==> src/rtl/ultrasonic_scan_scheduler.sv <==
// Round-robin HC-SR04 scheduler: fires one sensor per slot, times its echo, stores mm distance + flags.
// Latency: trig rises 2 cycles after enable is sampled; upd_stb rises 3 cycles after echo_rx falls.
// Backpressure: none; each slot result overwrites that sensor's entry and is announced by a 1-cycle upd_stb.
module ultrasonic_scan_scheduler #(
    parameter int N_SENSORS      = 4,
    parameter int TRIG_CYCLES    = 500,
    parameter int DIV_CYCLES     = 294,
    parameter int TIMEOUT_CYCLES = 1_900_000,
    parameter int GUARD_CYCLES   = 600_000,
    parameter int OBST_MM        = 70
) (
    input  logic                      clk_50M,
    input  logic                      reset,
    input  logic                      enable,
    input  logic [N_SENSORS-1:0]      echo_rx,
    output logic [N_SENSORS-1:0]      trig,
    output logic [16*N_SENSORS-1:0]   distance_all,
    output logic [N_SENSORS-1:0]      valid,
    output logic [N_SENSORS-1:0]      op,
    output logic [N_SENSORS-1:0]      timeout,
    output logic                      upd_stb,
    output logic [2:0]                upd_id,
    output logic                      busy
);

    typedef enum logic [2:0] {S_IDLE, S_TRIG, S_WAIT_ECHO, S_MEASURE, S_GUARD} state_t;

    state_t                 state, state_nxt;
    logic [N_SENSORS-1:0]   echo_s1, echo_s2, echo_old;
    logic [31:0]            cnt;      // TRIG / GUARD phase length
    logic [31:0]            tcnt;     // time since WAIT_ECHO entry
    logic [31:0]            sub;      // cycles within the current millimetre
    logic [15:0]            mm;
    logic [2:0]             sel;
    logic [15:0]            dist_q [N_SENSORS];

    logic                   echo_cur, echo_prv, rise, fall, tmo;
    logic                   trig_done, guard_done;
    logic [15:0]            mm_final;
    logic [N_SENSORS-1:0]   trig_nxt;
    logic                   wr_en, wr_to;
    logic [15:0]            wr_val;

    // Pick the synchronized echo of the selected sensor; other sensors are ignored.
    always_comb begin
        echo_cur = 1'b0;
        echo_prv = 1'b0;
        for (int i = 0; i < N_SENSORS; i++) begin
            if (sel == 3'(i)) begin
                echo_cur = echo_s2[i];
                echo_prv = echo_old[i];
            end
        end
    end

    assign rise       = echo_cur & ~echo_prv;
    assign fall       = ~echo_cur & echo_prv;
    assign tmo        = (tcnt == 32'(TIMEOUT_CYCLES - 1));
    assign trig_done  = (cnt == 32'(TRIG_CYCLES - 1));
    assign guard_done = (cnt == 32'(GUARD_CYCLES - 1));
    assign busy       = (state != S_IDLE);

    // The rising-edge cycle is not counted by sub, so a sub sitting at DIV-1
    // on the falling edge completes one more millimetre.
    assign mm_final = (sub == 32'(DIV_CYCLES - 1) && mm != 16'hFFFE) ? mm + 16'd1 : mm;

    // State register.
    always_ff @(posedge clk_50M) begin
        if (reset) state <= S_IDLE;
        else       state <= state_nxt;
    end

    // Next-state logic; timeout wins over a coincident falling edge.
    always_comb begin
        state_nxt = state;
        case (state)
            S_IDLE:      if (enable) state_nxt = S_TRIG;
            S_TRIG:      if (trig_done) state_nxt = S_WAIT_ECHO;
            S_WAIT_ECHO: if (tmo) state_nxt = S_GUARD;
                         else if (rise) state_nxt = S_MEASURE;
            S_MEASURE:   if (tmo || fall) state_nxt = S_GUARD;
            S_GUARD:     if (guard_done) state_nxt = enable ? S_TRIG : S_IDLE;
            default:     state_nxt = S_IDLE;
        endcase
    end

    // Output decode: trigger pattern and slot-result write.
    always_comb begin
        trig_nxt = '0;
        wr_en    = 1'b0;
        wr_to    = 1'b0;
        wr_val   = mm_final;
        if (state == S_TRIG) begin
            for (int i = 0; i < N_SENSORS; i++) trig_nxt[i] = (sel == 3'(i));
        end
        if ((state == S_WAIT_ECHO && tmo) || (state == S_MEASURE && (tmo || fall))) begin
            wr_en  = 1'b1;
            wr_to  = tmo;
            wr_val = tmo ? 16'hFFFF : mm_final;
        end
    end

    // Echo synchronizers, phase counters, width counters and sensor selection.
    always_ff @(posedge clk_50M) begin
        if (reset) begin
            echo_s1  <= '0;
            echo_s2  <= '0;
            echo_old <= '0;
            cnt      <= '0;
            tcnt     <= '0;
            sub      <= '0;
            mm       <= '0;
            sel      <= '0;
        end else begin
            echo_s1  <= echo_rx;
            echo_s2  <= echo_s1;
            echo_old <= echo_s2;
            cnt      <= (state_nxt != state) ? 32'd0 : cnt + 32'd1;
            if (state == S_TRIG)
                tcnt <= '0;
            else if (state == S_WAIT_ECHO || state == S_MEASURE)
                tcnt <= tcnt + 32'd1;
            if (state == S_WAIT_ECHO && rise) begin
                sub <= '0;
                mm  <= '0;
            end else if (state == S_MEASURE && !fall) begin
                if (sub == 32'(DIV_CYCLES - 1)) begin
                    sub <= '0;
                    if (mm != 16'hFFFE) mm <= mm + 16'd1;
                end else begin
                    sub <= sub + 32'd1;
                end
            end
            if (state == S_GUARD && guard_done)
                sel <= (sel == 3'(N_SENSORS - 1)) ? 3'd0 : sel + 3'd1;
        end
    end

    // Registered trigger and per-sensor result storage.
    always_ff @(posedge clk_50M) begin
        if (reset) begin
            trig    <= '0;
            valid   <= '0;
            timeout <= '0;
            upd_stb <= 1'b0;
            upd_id  <= '0;
            for (int i = 0; i < N_SENSORS; i++) dist_q[i] <= '0;
        end else begin
            trig    <= trig_nxt;
            upd_stb <= wr_en;
            if (wr_en) upd_id <= sel;
            for (int i = 0; i < N_SENSORS; i++) begin
                if (wr_en && sel == 3'(i)) begin
                    dist_q[i]  <= wr_val;
                    valid[i]   <= 1'b1;
                    timeout[i] <= wr_to;
                end
            end
        end
    end

    // Flatten distances and derive obstacle flags from the stored results.
    always_comb begin
        distance_all = '0;
        op           = '0;
        for (int i = 0; i < N_SENSORS; i++) begin
            distance_all[16*i +: 16] = dist_q[i];
            op[i] = valid[i] & ~timeout[i] & (dist_q[i] <= 16'(OBST_MM));
        end
    end

endmodule

==> config.mk <==
export PLATFORM = ihp-sg13g2
export DESIGN_NAME = ultrasonic_scan_scheduler
export DESIGN_NICKNAME = d
export VERILOG_FILES = /design/src/rtl/ultrasonic_scan_scheduler.sv
export SDC_FILE = /design/constraint.sdc
export NUM_CORES = 1
export LEC_CHECK = 0
export ABC_CLOCK_PERIOD_IN_PS = 1900
export BUFFER_PORTS_ARGS = -buffer_cell sg13g2_buf_2
export CELL_PAD_IN_SITES_DETAIL_PLACEMENT = 0
export CELL_PAD_IN_SITES_GLOBAL_PLACEMENT = 1
export CORE_ASPECT_RATIO = 1.5
export CORE_MARGIN = 24
export CORE_UTILIZATION = 44
export DETAILED_ROUTE_END_ITERATION = 10
export GPL_ROUTABILITY_DRIVEN = 1
export GPL_TIMING_DRIVEN = 0
export PLACE_DENSITY_LB_ADDON = 0.1
export SLEW_MARGIN = 20
export SYNTH_ARGS = -nofsm -noshare
export SYNTH_HDL_FRONTEND = slang
export SYNTH_SLANG_ARGS = --single-unit
==> constraint.sdc <==
create_clock -name clk_50M -period 1.9 [get_ports clk_50M]
set_clock_uncertainty 0.2 [all_clocks]
set_input_delay 0.19 -clock clk_50M [delete_from_list [all_inputs] [get_ports clk_50M]]
set_output_delay 0.19 -clock clk_50M [all_outputs]
set_load 0.1 [all_outputs]
## Word level (Yosys, flattened, before mapping)

Memory sizes are Yosys's and may differ from the RTL's.
Cells that the tools add are included.

- Word-level logic and storage cells: 127
- Output and inout port bits: 85
- Register bits: 146
- Bits in writable memories: 64
- Memories kept: 1

- Equal/unequal tests: 13
- Add/sub/neg operators: 5
- Multiplexer cells: 41
- Bitwise logic cells: 21
- Reduce and logical (&&, ||, !) cells: 22
- Magnitude comparators: 4

Memories:

| name | words | bits a word | rd ports | clocked after Yosys merged registers in | write ports | line | RTL |
|---|---|---|---|---|---|---|---|
| dist_q | 4 | 16 | 4 | 0 | 4 | 35 | `logic [15:0] dist_q [N_SENSORS];` |

Operators with widths:

| kind | number |
|---|---|
| 16-bit 2-to-1 mux | 7 |
| 32-bit by 1-bit adder with 32-bit output (second input constant) | 3 |
| 32-bit by 9-bit equality test with 1-bit output (second input constant) | 2 |
| 16-bit by 7-bit <= comparator with 1-bit output (second input constant) | 4 |
| 32-bit by 20-bit equality test with 1-bit output (second input constant) | 1 |
| 32-bit by 21-bit equality test with 1-bit output (second input constant) | 1 |
| 32-bit 2-to-1 mux | 1 |
| 1-bit 2-to-1 mux | 25 |
| 3-bit 2-to-1 mux | 7 |
| 16-bit by 1-bit adder with 16-bit output (second input constant) | 1 |
| 16-bit != test (second input constant) | 1 |
| 3-bit one-hot mux with 5 select lines | 1 |
| 3-bit by 2-bit equality test with 1-bit output (second input constant) | 4 |
| 1-bit bitwise AND | 10 |
| 1-bit logical AND | 10 |
| 2-bit OR reduction | 4 |
| 1-bit inverter | 7 |
| 3-bit by 1-bit equality test with 1-bit output (second input constant) | 2 |
| 3-bit logical NOT | 2 |
| 1-bit OR | 4 |
| 3-bit by 1-bit adder with 3-bit output (second input constant) | 1 |
| 3-bit equality test (second input constant) | 1 |
| 1-bit logical OR | 3 |
| 3-bit != test | 1 |
| other kinds (3) | 3 |

## Longest topological paths before layout

Gate-level depths: netlist of run 1.

- Word-level depth: 16
- Gate-level depth with buffers: 12
- Gate-level depth less buffers: 7

## Worst setup path after synthesis of run 1

OpenSTA, ideal clock, no wires.

- Path kind: register -> register
- Start point: reg state[2]
- End point: reg tcnt[31]
- Library setup time: 0.124 ns
- Arrival time: 1.582 ns
- Slack: -0.006 ns
- Stages on the path, launching flop included: 11
- Required time: 1.576 ns
- Clock period less this slack: 1.906 ns
- Path buffers: 3
- Path through: dfrbpq_1 buf_8 nand2b_1 buf_4 nor4_2 nand4_1 buf_4 nor4_2 nand4_1 or3_1 a21oi_2

- Longest elaborated chain between the ends: 2

Ends and longest elaborated chain:

| item | line | RTL |
|---|---|---|
| start, declared | 28 | `state_t state, state_nxt;` |
| start signal, assigned | 70 | `else state <= state_nxt;` |
| 3-bit by 1-bit equality test with 1-bit output or 3-bit by 2-bit equality test with 1-bit output (tied branches) | 119, 121 |  |
| 2-bit OR reduction (no line) or 1-bit logical OR (tied branches) | n/a |  |
| end signal, assigned | 122 | `tcnt <= tcnt + 32'd1;` |
| end, declared | 31 | `logic [31:0] tcnt;` |

Several ways; a longest one is shown, not always the timed one.
A chain may end at the register's enable or synchronous reset.

==> impl_metrics.json, run 1 <==
{
  "synth_top_area_share_pct": 55.4,
  "tritoncts": "built",
  "critPathKind": "register to register",
  "crit_required_ps": 1870,
  "drv_slew": 0,
  "vias_per_cell": 5.45,
  "layout.nets": 1567,
  "p_per_area_nw_per_um2": 400,
  "rsz0062_at_grt": "true",
  "avgSynthCellArea_um2": 17.3,
  "numCtsBuffers": 32,
  "post-route-drc-count": 0,
  "clk_pin_slew_ps": 30,
  "port_buffers": 90,
  "avgRoutedWirePerCell_um": 25.0,
  "antenna_found_initial": 0,
  "drt-initial-drc-count": 465,
  "initial_core_util_pct": 45.1,
  "violations": "setup timing",
  "syn_area_um2": 18600,
  "ioPinCount": 92,
  "arrival_ps": 1900,
  "regArea_um2": 10300,
  "relSlewSlack_pct": 82.9,
  "synth_seq_cells": 210,
  "die_area_um2": 64600,
  "drt-metal2-wl_um": 22000,
  "grt_pass1_vias": 8410,
  "core_um2": 41200,
  "die_height_um": 300,
  "die_w_um": 216,
  "ant_nets": 0,
  "worstPathCellList": "buf_8 > nor4_2 > nand4_1 > or3_2 > buf_1 > nor3_2 > and3_1 > mux2_2 > o21ai_1",
  "crit_path_max_fanout": 5,
  "period_needed_ps": 1930,
  "final_cell_mix": "tiehi (210), dfrbpq_1 (189), buf_1 (140), nor2_1 (130), buf_2 (118)",
  "finalWeightedCongestion": 0.509,
  "startpoint_type": "register",
  "htreeDepth": 2,
  "grt_usage_pct": 7.76,
  "wl_metal4_um": 1150,
  "synth_area_leaders": "dfrbpq_1 (55%), nor2_1 (6.0%), xor2_1 (4.9%)",
  "ir_worst_vdd_v": 0.00573,
  "diodes": 0,
  "status": "complete, but fails checks",
  "yosys_warnings": 1,
  "fillCellCount": 2193,
  "netlist_instances": 1075,
  "clock.fmax_mhz": 519,
  "vias": 8496,
  "cpPeakStageDelay_ps": 270,
  "dr.pass1.iters": 5,
  "p_leak_nw": 1160,
  "worst_pin_slew_ps": 429,
  "hold_class": "register to register",
  "multi_input_area_um2": 7950,
  "hpwlAfterDp_um": 29200,
  "endpoint_kind": "register",
  "drive_gt1_share_pct": 19.9,
  "tap_cells": 0,
  "synth-main-ff-cell": "dfrbpq_1",
  "placementRows": 65,
  "p_total_mw": 9.92,
  "route.metal3.wl_um": 15800,
  "cts.path.max_buffers": 3,
  "cts-root-buf": "buf_8",
  "synth-seq-area-share_pct": 55.4,
  "drt_wl_total_um": 39000,
  "stdcell_count": 1560,
  "cp_slowest_cell": "or3_2",
  "grt_max_degree": 9,
  "layout_setup_ws_ps": -25.3,
  "fin_crit_sh_pct": 101,
  "clock_sinks": 210,
  "grt-ovfl-total": 0,
  "placedCellCount": 1413,
  "setup_viol": 9,
  "hold_violations": 0,
  "grt_first_pass_wirelength_um": 58100,
  "path_delay_family": "simple AND/OR/NAND/NOR gates",
  "yosysUniqueCellTypes": 35,
  "critPathBufInv": 2,
  "synth_area_leader_cell": "dfrbpq_1",
  "clock_latency_ps": 300,
  "final_common_cell": "tiehi",
  "drv_fanout": 0,
  "cap_violations": 0,
  "area_growth_pct": 33.6
}
## metrics by stage
stage / util [%] / area [um^2] / TNS, ps / setup slack, ps / hold slack [ps]
floorplan: - / 20100 / -6.42 / -6.42 / 46.4
global placement: 50.7 / 20900 / -34890 / -384 / 50.2
detailed placement: 51.4 / 21200 / -78350 / -869 / 48.1
CTS: 57.3 / 23600 / -1.29 / -1.29 / 53.2
global route: 60.2 / 24800 / -3160 / -161 / 65.5
finish: 60.2 / 24800 / -135 / -25.3 / 54.7
## flip-flops by register name, indices dropped and copies added, names as in the netlist
signal and flops:
state 3, valid 4, sel 3, cnt 32, timeout 4, echo_s1 4
echo_s2 4, tcnt 32, upd_id 3, trig 4, mm 16, upd_stb 1
sub 32, dist_q 64, echo_old 4
## report_power, final
group	total (mW)	internal (mW)	switching (mW)
registers	6.01	6.01	0.00561
logic	0.212	0.0716	0.140
clock network	3.69	2.40	1.29
## final cells by class
| type | instances | area share (%) |
|---|---|---|
| Buffer | 55 | 2.72 |
| Clock buffer | 34 | 5.78 |
| Inverter | 36 | 0.798 |
| Multi-Input combinational cell | 759 | 32.1 |
| Sequential cell | 210 | 41.7 |
| Tie cell | 210 | 6.15 |
| Timing Repair Buffer | 256 | 10.8 |
## per-layer routing
layer,vias up,share of wire [%],global-route usage (%)
Metal4,0,2.9,0.135
Metal3,138,41,11.3
Metal2,3789,56,20.5
Metal1,4569,-,-
Metal5,-,0,0
## kinds of logic (layout without fill, tap and decap cells)
group | Yosys count | in the layout | share of synthesized area, %
XOR/XNOR | 117 | 117 | 9.15
multiplexers | 3 | 3 | 0.509
buffers and inverters | 105 | 381 | 4.03
AO/OA/AOI/OAI | 129 | 129 | 6.80
flip-flops | 210 | 210 | 55.4
other | 1 | 210 | 0.0391
AND/OR/NAND/NOR | 510 | 510 | 24.0
## synth_stat cells (8+ instances only)
master	count
a21oi_1	42
a221oi_1	12
and2_1	24
and3_1	10
and4_1	8
buf_1	55
buf_2	11
dfrbpq_1	210
inv_1	36
nand2_1	113
nand2b_1	12
nand3_1	46
nand4_1	38
nor2_1	154
nor2b_1	23
nor3_1	28
nor4_1	31
o21ai_1	68
xnor2_1	55
xor2_1	62
## worst paths after layout
kind                    from            end  slack, ps  cells past startpoint
setup / recovery     sub[22]  dist_q[0][15]        -30                      9
hold / removal    echo_s1[3]     echo_s2[3]         50                      1
setup reg to reg     sub[22]  dist_q[0][15]        -30                      9
hold reg to reg   echo_s1[3]     echo_s2[3]         50                      1
## repair_timing
action | 4_1_cts | 5_1_grt
setup endpoints to repair | 163 | 150
endpoints found under the hold margin | 5 | 0
pin swaps | 34 | 72
setup buffers | 56 | 71
resized for setup | 107 | 104
hold buffers | 5 | 0
Note: power is estimated with default switching activity, not from simulation.
==> inputs of run 2 (changes only) <==
Settings changed: CORE_MARGIN 24 to 20.
==> run 2 against run 1 <==
Net effect: the run now ends clean; final cell count shrank 1.1%; combinational power shrank 6%; wire length shrank 3.9%; critical path depth grew 1; via count shrank 0.98%; sequential power is essentially flat; largest cell class unchanged; largest power group unchanged.
==> impl_metrics.json, run 2 (same netlist as run 1, synthesis figures left out) <==
{
  "ioPinCount": 92,
  "clock.fmax_mhz": 549,
  "drv_fanout": 0,
  "p_per_area_nw_per_um2": 406,
  "ir_worst_vdd_v": 0.00762,
  "clk_pin_slew_ps": 30,
  "hold_depth": 1,
  "hold_end": "echo_s2[2]",
  "postLayoutCoreUtil_pct": 59.5,
  "finalWeightedCongestion": 0.464,
  "place_area_um2": 21200,
  "wl_metal4_um": 1100,
  "avgRoutedWirePerCell_um": 24.3,
  "rsz0062_at_grt": "true",
  "post-route-drc-count": 0,
  "r2r_end": "cnt[21]",
  "port_buffers": 90,
  "stdcell_count": 1543,
  "placementRows": 65,
  "fin_crit_sh_pct": 95.9,
  "critPathKind": "register to register",
  "endpoint_kind": "register",
  "diodes": 0,
  "r2r_start": "cnt[25]",
  "cts.path.max_buffers": 3,
  "grt_usage_pct": 8.05,
  "vias_per_cell": 5.45,
  "ant_nets": 0,
  "reg2reg_depth": 10,
  "die_height_um": 292,
  "fillCellCount": 2210,
  "vias": 8413,
  "relSlewSlack_pct": 84.4,
  "period_needed_ps": 1820,
  "final_cell_mix": "tiehi (210), dfrbpq_1 (178), nor2_1 (133), buf_1 (124), buf_2 (122)",
  "tap_cells": 0,
  "grt_max_degree": 9,
  "largest_reg_flops": 64,
  "top_register": "dist_q",
  "r2r_slack_ps": 80,
  "final_common_cell": "tiehi",
  "pwr-share-comb_pct": 2.0,
  "hold_class": "register to register",
  "hp-start": "echo_s1[2]",
  "startpoint_type": "register",
  "initial_core_util_pct": 45.2,
  "route.metal3.wl_um": 14500,
  "p_leak_nw": 1170,
  "hold_ws_ps": 59.5,
  "clockPowerShare_pct": 37.3,
  "drive_gt1_share_pct": 20.0,
  "htreeDepth": 2,
  "multi_input_area_um2": 7910,
  "die_area_um2": 60500,
  "p_int_mw": 8.47,
  "crit_path_max_fanout": 8,
  "grt-ovfl-total": 0,
  "antenna_found_initial": 0,
  "status": "completed",
  "regArea_um2": 10300,
  "crit_required_ps": 1880,
  "power_frac_seq_pct": 60.7,
  "hpwlAfterDp_um": 27800,
  "drt_wl_total_um": 37400,
  "p_sw_share_pct": 14.5,
  "die_w_um": 208,
  "cpPeakStageDelay_ps": 230,
  "worst_pin_slew_ps": 392,
  "layout.nets": 1550,
  "cts-root-buf": "buf_8",
  "arrival_ps": 1800,
  "setup_viol": 0,
  "placedCellCount": 1413,
  "grt_pass1_vias": 8365,
  "drt-initial-drc-count": 430,
  "drt-metal2-wl_um": 21800,
  "cp_slowest_cell": "or4_1",
  "tritoncts": "built",
  "dr.pass1.iters": 4,
  "clock_latency_ps": 300,
  "area_growth_pct": 31.5,
  "power.switching_mw": 1.44,
  "design_area_um2": 24400,
  "cap_violations": 0,
  "worstPathCellList": "or4_1 > nor4_2 > and4_1 > a21oi_1 > a221oi_1 > o21ai_1 > buf_4 > buf_8 > buf_4 > nor2_1",
  "crit_start": "cnt[25]",
  "clock_sinks": 210,
  "drv_slew": 0,
  "grt_first_pass_wirelength_um": 56700,
  "hold_violations": 0,
  "numCtsBuffers": 32,
  "core_um2": 41000,
  "cp_common_cell": "buf_4"
}
## run 2: cell types whose count changed in the layout (fill, tap and decap cells not counted), moves of 2 or more
cell	delta
a21oi_1	+3
a21oi_2	-3
and3_1	+2
and3_2	-2
buf_1	-16
buf_16	-4
buf_2	+4
buf_4	+8
buf_8	-9
dfrbpq_1	-11
dfrbpq_2	+11
nor2_1	+3
nor2_2	-3
## run 2: power groups by stage
| stage | sequential, mW | combinational, mW | clock, mW |
|---|---|---|---|
| finish | 6.01 | 0.199 | 3.70 |
| global route | 6.01 | 0.224 | 3.89 |
| CTS | 6.01 | 0.179 | 3.74 |
| detailed placement | 6.06 | 0.160 | 0 |
| global placement | 6.06 | 0.144 | 0 |
| floorplan | 6.06 | 0.106 | 0 |
## run 2: through the flow
stage	worst slack, ps	total power [mW]	TNS [ps]
after floorplan	-6.42	6.17	-6.42
after global placement	-393	6.20	-35730
after detailed placement	-901	6.22	-79100
after CTS	-17.5	9.93	-22.8
after global routing	-40.6	10.1	-295
final	77.7	9.91	0
## run 2: per-layer routing
layer	GRT usage [%]	part of all wire, %	vias up
Metal4	0.0507	2.9	2
Metal2	21.9	58	3749
Metal3	11.3	39	128
Metal5	0	0.037	-
Metal1	-	-	4534
## run 2: how the worst max path moves through the flow
| stage | endpoint | slack [ps] | cells past startpoint |
|---|---|---|---|
| after CTS | dist_q[0][13] | -20 | 13 |
| after global placement | dist_q[3][9] | -390 | 11 |
| after global routing | dist_q[2][14] | -40 | 8 |
| after floorplan | tcnt[31] | -6 | 10 |
| after detailed placement | dist_q[3][9] | -900 | 14 |
| final | cnt[21] | 80 | 10 |
## run 2: repair_timing
action | in CTS | in global routing
cloned | 0 | 0
pin swaps | 37 | 45
setup buffers | 57 | 54
endpoints found under the setup margin | 162 | 148
hold endpoints to repair | 6 | 0
resized for setup | 115 | 99
hold buffers | 5 | 0
## run 2: layout make-up
| type | instances | share of cell area (%) |
|---|---|---|
| Sequential cell | 210 | 42.4 |
| Clock buffer | 34 | 5.87 |
| Buffer | 54 | 2.38 |
| Inverter | 36 | 0.803 |
| Timing Repair Buffer | 240 | 9.88 |
| Multi-Input combinational cell | 759 | 32.4 |
| Tie cell | 210 | 6.25 |
## run 2: critical path: cells and delay by family (launching register included)
family / cells / cell delay [ps]
AND/OR/NAND/NOR: 4 / 660
AO/OA/AOI/OAI: 3 / 350
flip-flops: 1 / 190
buffers and inverters: 3 / 290
==> inputs of run 3 (changes only) <==
Settings changed: ABC_AREA set to 1, CORE_UTILIZATION 44 to 42.
==> run 3 against run 2 <==
Net effect: the run now ends with setup timing unresolved; global-route usage is 0.80 points higher; design area is 13% higher; power is 0.74% higher; core utilization is 3.7 points higher; via count is 21% higher; final cell count is 25% higher; critical path depth is 11 higher; flip-flop and latch count stayed put; clock power hardly changed; synthesized area is 0.46% higher; maximum frequency is 24% lower; die area is 4.4% higher; largest cell class unchanged.
==> impl_metrics.json, run 3 <==
{
  "violations": "setup timing",
  "ir_worst_vdd_v": 0.00802,
  "synth_comb_area_leader": "simple AND/OR/NAND/NOR gates",
  "grt_pass1_vias": 10000,
  "cap_violations": 0,
  "grt-ovfl-total": 0,
  "synth_compound_area_share_pct": 8.37,
  "die_height_um": 298,
  "worst_pin_slew_ps": 313,
  "placedCellCount": 1566,
  "diodes": 0,
  "die_area_um2": 63200,
  "startpoint_type": "register",
  "arrival_ps": 2370,
  "antenna_found_initial": 0,
  "cpPeakStageDelay_ps": 190,
  "yosysMostFrequentCell": "dfrbpq_1",
  "tns_ps": -25150,
  "clock_latency_ps": 300,
  "clock_sinks": 210,
  "drt-initial-drc-count": 531,
  "hold_depth": 1,
  "clk_pin_slew_ps": 30,
  "use_metal2_pct": 24.2,
  "ant_nets": 0,
  "port_buffers": 90,
  "reg2reg_depth": 21,
  "drv_fanout": 0,
  "p_per_area_nw_per_um2": 363,
  "post-route-drc-count": 0,
  "finalWeightedCongestion": 0.526,
  "layout_setup_ws_ps": -492,
  "cp_slowest_cell": "dfrbpq_2",
  "grt_usage_pct": 8.84,
  "critPathKind": "register to register",
  "vias": 10200,
  "worstPathCellList": "inv_4 > buf_1 > nor3_2 > nand2_1 > o21ai_1 > a221oi_1 > nand2_1 > and2_2 > nand3_1 > buf_1 > nor2b_2 > nand2_2 > nor2_2 > nand2_2 > nor2_2 > nand3_1 > nor3_2 > buf_2 > nand2_2 > xor2_1 > nor2_1",
  "htreeDepth": 2,
  "hold_violations": 0,
  "crit_required_ps": 1880,
  "synthTopCellsByCount": "dfrbpq_1 (210), nand2_1 (186), inv_1 (185)",
  "grt_first_pass_wirelength_um": 66000,
  "final_cell_mix": "buf_1 (275), tiehi (210), dfrbpq_1 (182), inv_1 (139), buf_2 (138)",
  "tap_cells": 0,
  "design_area_um2": 27500,
  "yosys.area_share.simple_pct": 27.4,
  "synth_top_area_share_pct": 55.2,
  "dr.pass1.iters": 5,
  "postLayoutCoreUtil_pct": 63.1,
  "synth_seq_cells": 210,
  "largest_reg_flops": 64,
  "placementRows": 67,
  "drive_gt1_share_pct": 27.0,
  "cp_common_cell": "nand2_2",
  "endpoint_kind": "register",
  "setup_viol": 144,
  "muxShareOfSynthArea_pct": 0,
  "yosysUniqueCellTypes": 31,
  "netlist_instances": 1237,
  "final_common_cell": "buf_1",
  "vias_per_cell": 5.27,
  "yosys_warnings": 1,
  "period_needed_ps": 2390,
  "top_usage_layer": "Metal2",
  "area_growth_pct": 47.4,
  "stdcell_count": 1928,
  "rsz0062_at_grt": "true",
  "synth-main-ff-cell": "dfrbpq_1",
  "numCtsBuffers": 32,
  "die_w_um": 212,
  "layout.nets": 1935,
  "synth-seq-area-share_pct": 55.2,
  "drv_slew": 0,
  "metal4_usage_pct": 0.139,
  "clock.fmax_mhz": 418,
  "initial_core_util_pct": 42.8,
  "synth_area_leaders": "dfrbpq_1 (55%), nand2_1 (7.2%), nor2_1 (5.6%)",
  "grt_max_degree": 9,
  "synth_xor_area_share_pct": 2.10,
  "crit_path_max_fanout": 4,
  "place_area_um2": 21300,
  "cts-root-buf": "buf_8",
  "grt_use_metal3_pct": 12.3,
  "syn_area_um2": 18600,
  "hold_class": "register to register",
  "drt_wl_total_um": 43400,
  "fin_crit_sh_pct": 126,
  "tritoncts": "built",
  "top_register": "dist_q",
  "avgRoutedWirePerCell_um": 22.5,
  "hpwlAfterDp_um": 29800,
  "p_leak_nw": 1170,
  "avgSynthCellArea_um2": 15.1,
  "ioPinCount": 92,
  "relSlewSlack_pct": 87.5,
  "cts.path.max_buffers": 3,
  "status": "complete, but fails checks",
  "synth_area_leader_cell": "dfrbpq_1",
  "dp_slack_ps": -846,
  "core_um2": 43500
}
run 3: changes by cell type after synthesis, moves of 32 or more:
| cell | previous run | this run |
|---|---|---|
| o21ai_1 | 68 | 100 |
| nand2_1 | 113 | 186 |
| xnor2_1 | 55 | 21 |
| xor2_1 | 62 | 6 |
| inv_1 | 36 | 185 |
| nor3_1 | 28 | 111 |
run 3: final cells by class:
class | instances | area [um^2]
Clock buffer | 34 | 1430
Inverter | 187 | 1160
Multi-Input combinational cell | 802 | 8010
Fill cell | 2294 | 16000
Sequential cell | 210 | 10300
Tie cell | 210 | 1520
Timing Repair Buffer | 459 | 4610
Buffer | 26 | 399
run 3: kinds of logic after synthesis:
family          after synthesis
flops                       210
compound gates              169
xor+xnor                     27
buf+inv                     224
simple gates                606
other cells                   1
run 3: metal layers:
layer | share of wire (%) | wire [um]
Metal2 | 58 | 25000
Metal3 | 39 | 17000
Metal4 | 3.2 | 1390
Metal5 | 0.012 | 5
run 3: path summary, 6_finish.rpt:
path,startpoint,end,slack [ps]
worst min register to register,echo_s1[1],echo_s2[1],60
worst max-delay path,sel[0],sub[24],-490
worst max register to register,sel[0],sub[24],-490
worst min-delay path,echo_s1[1],echo_s2[1],60
run 3: worst max-delay path, delay by kind of cell, from the launching register on:
kind	cells	cell delay, ps
flops	1	190
xor+xnor	1	100
buf+inv	4	330
compound gates	2	160
simple gates	14	1300
run 3: repair_timing:
action                                  4_1_cts  5_1_grt
gates resized for setup                     217      220
hold endpoints to repair                      4        0
hold buffers                                  4        0
pin swaps                                    73      119
setup buffers                               359      191
endpoints found under the setup margin      171      179
run 3: stage by stage:
| stage | total power [mW] | hold WS, ps |
|---|---|---|
| 3_5_place_dp | 6.22 | 51.1 |
| 6_report | 9.98 | 58.3 |
| 3_3_place_gp | 6.21 | 48.6 |
| 2_1_floorplan | 6.17 | 46.4 |
| 5_1_grt | 10.2 | 64.0 |
| 4_1_cts | 9.97 | 61.6 |
run 3: power by group:
group / internal, mW / switching, mW
clock: 2.40 / 1.29
sequential: 6.01 / 0.00527
combinational: 0.112 / 0.165
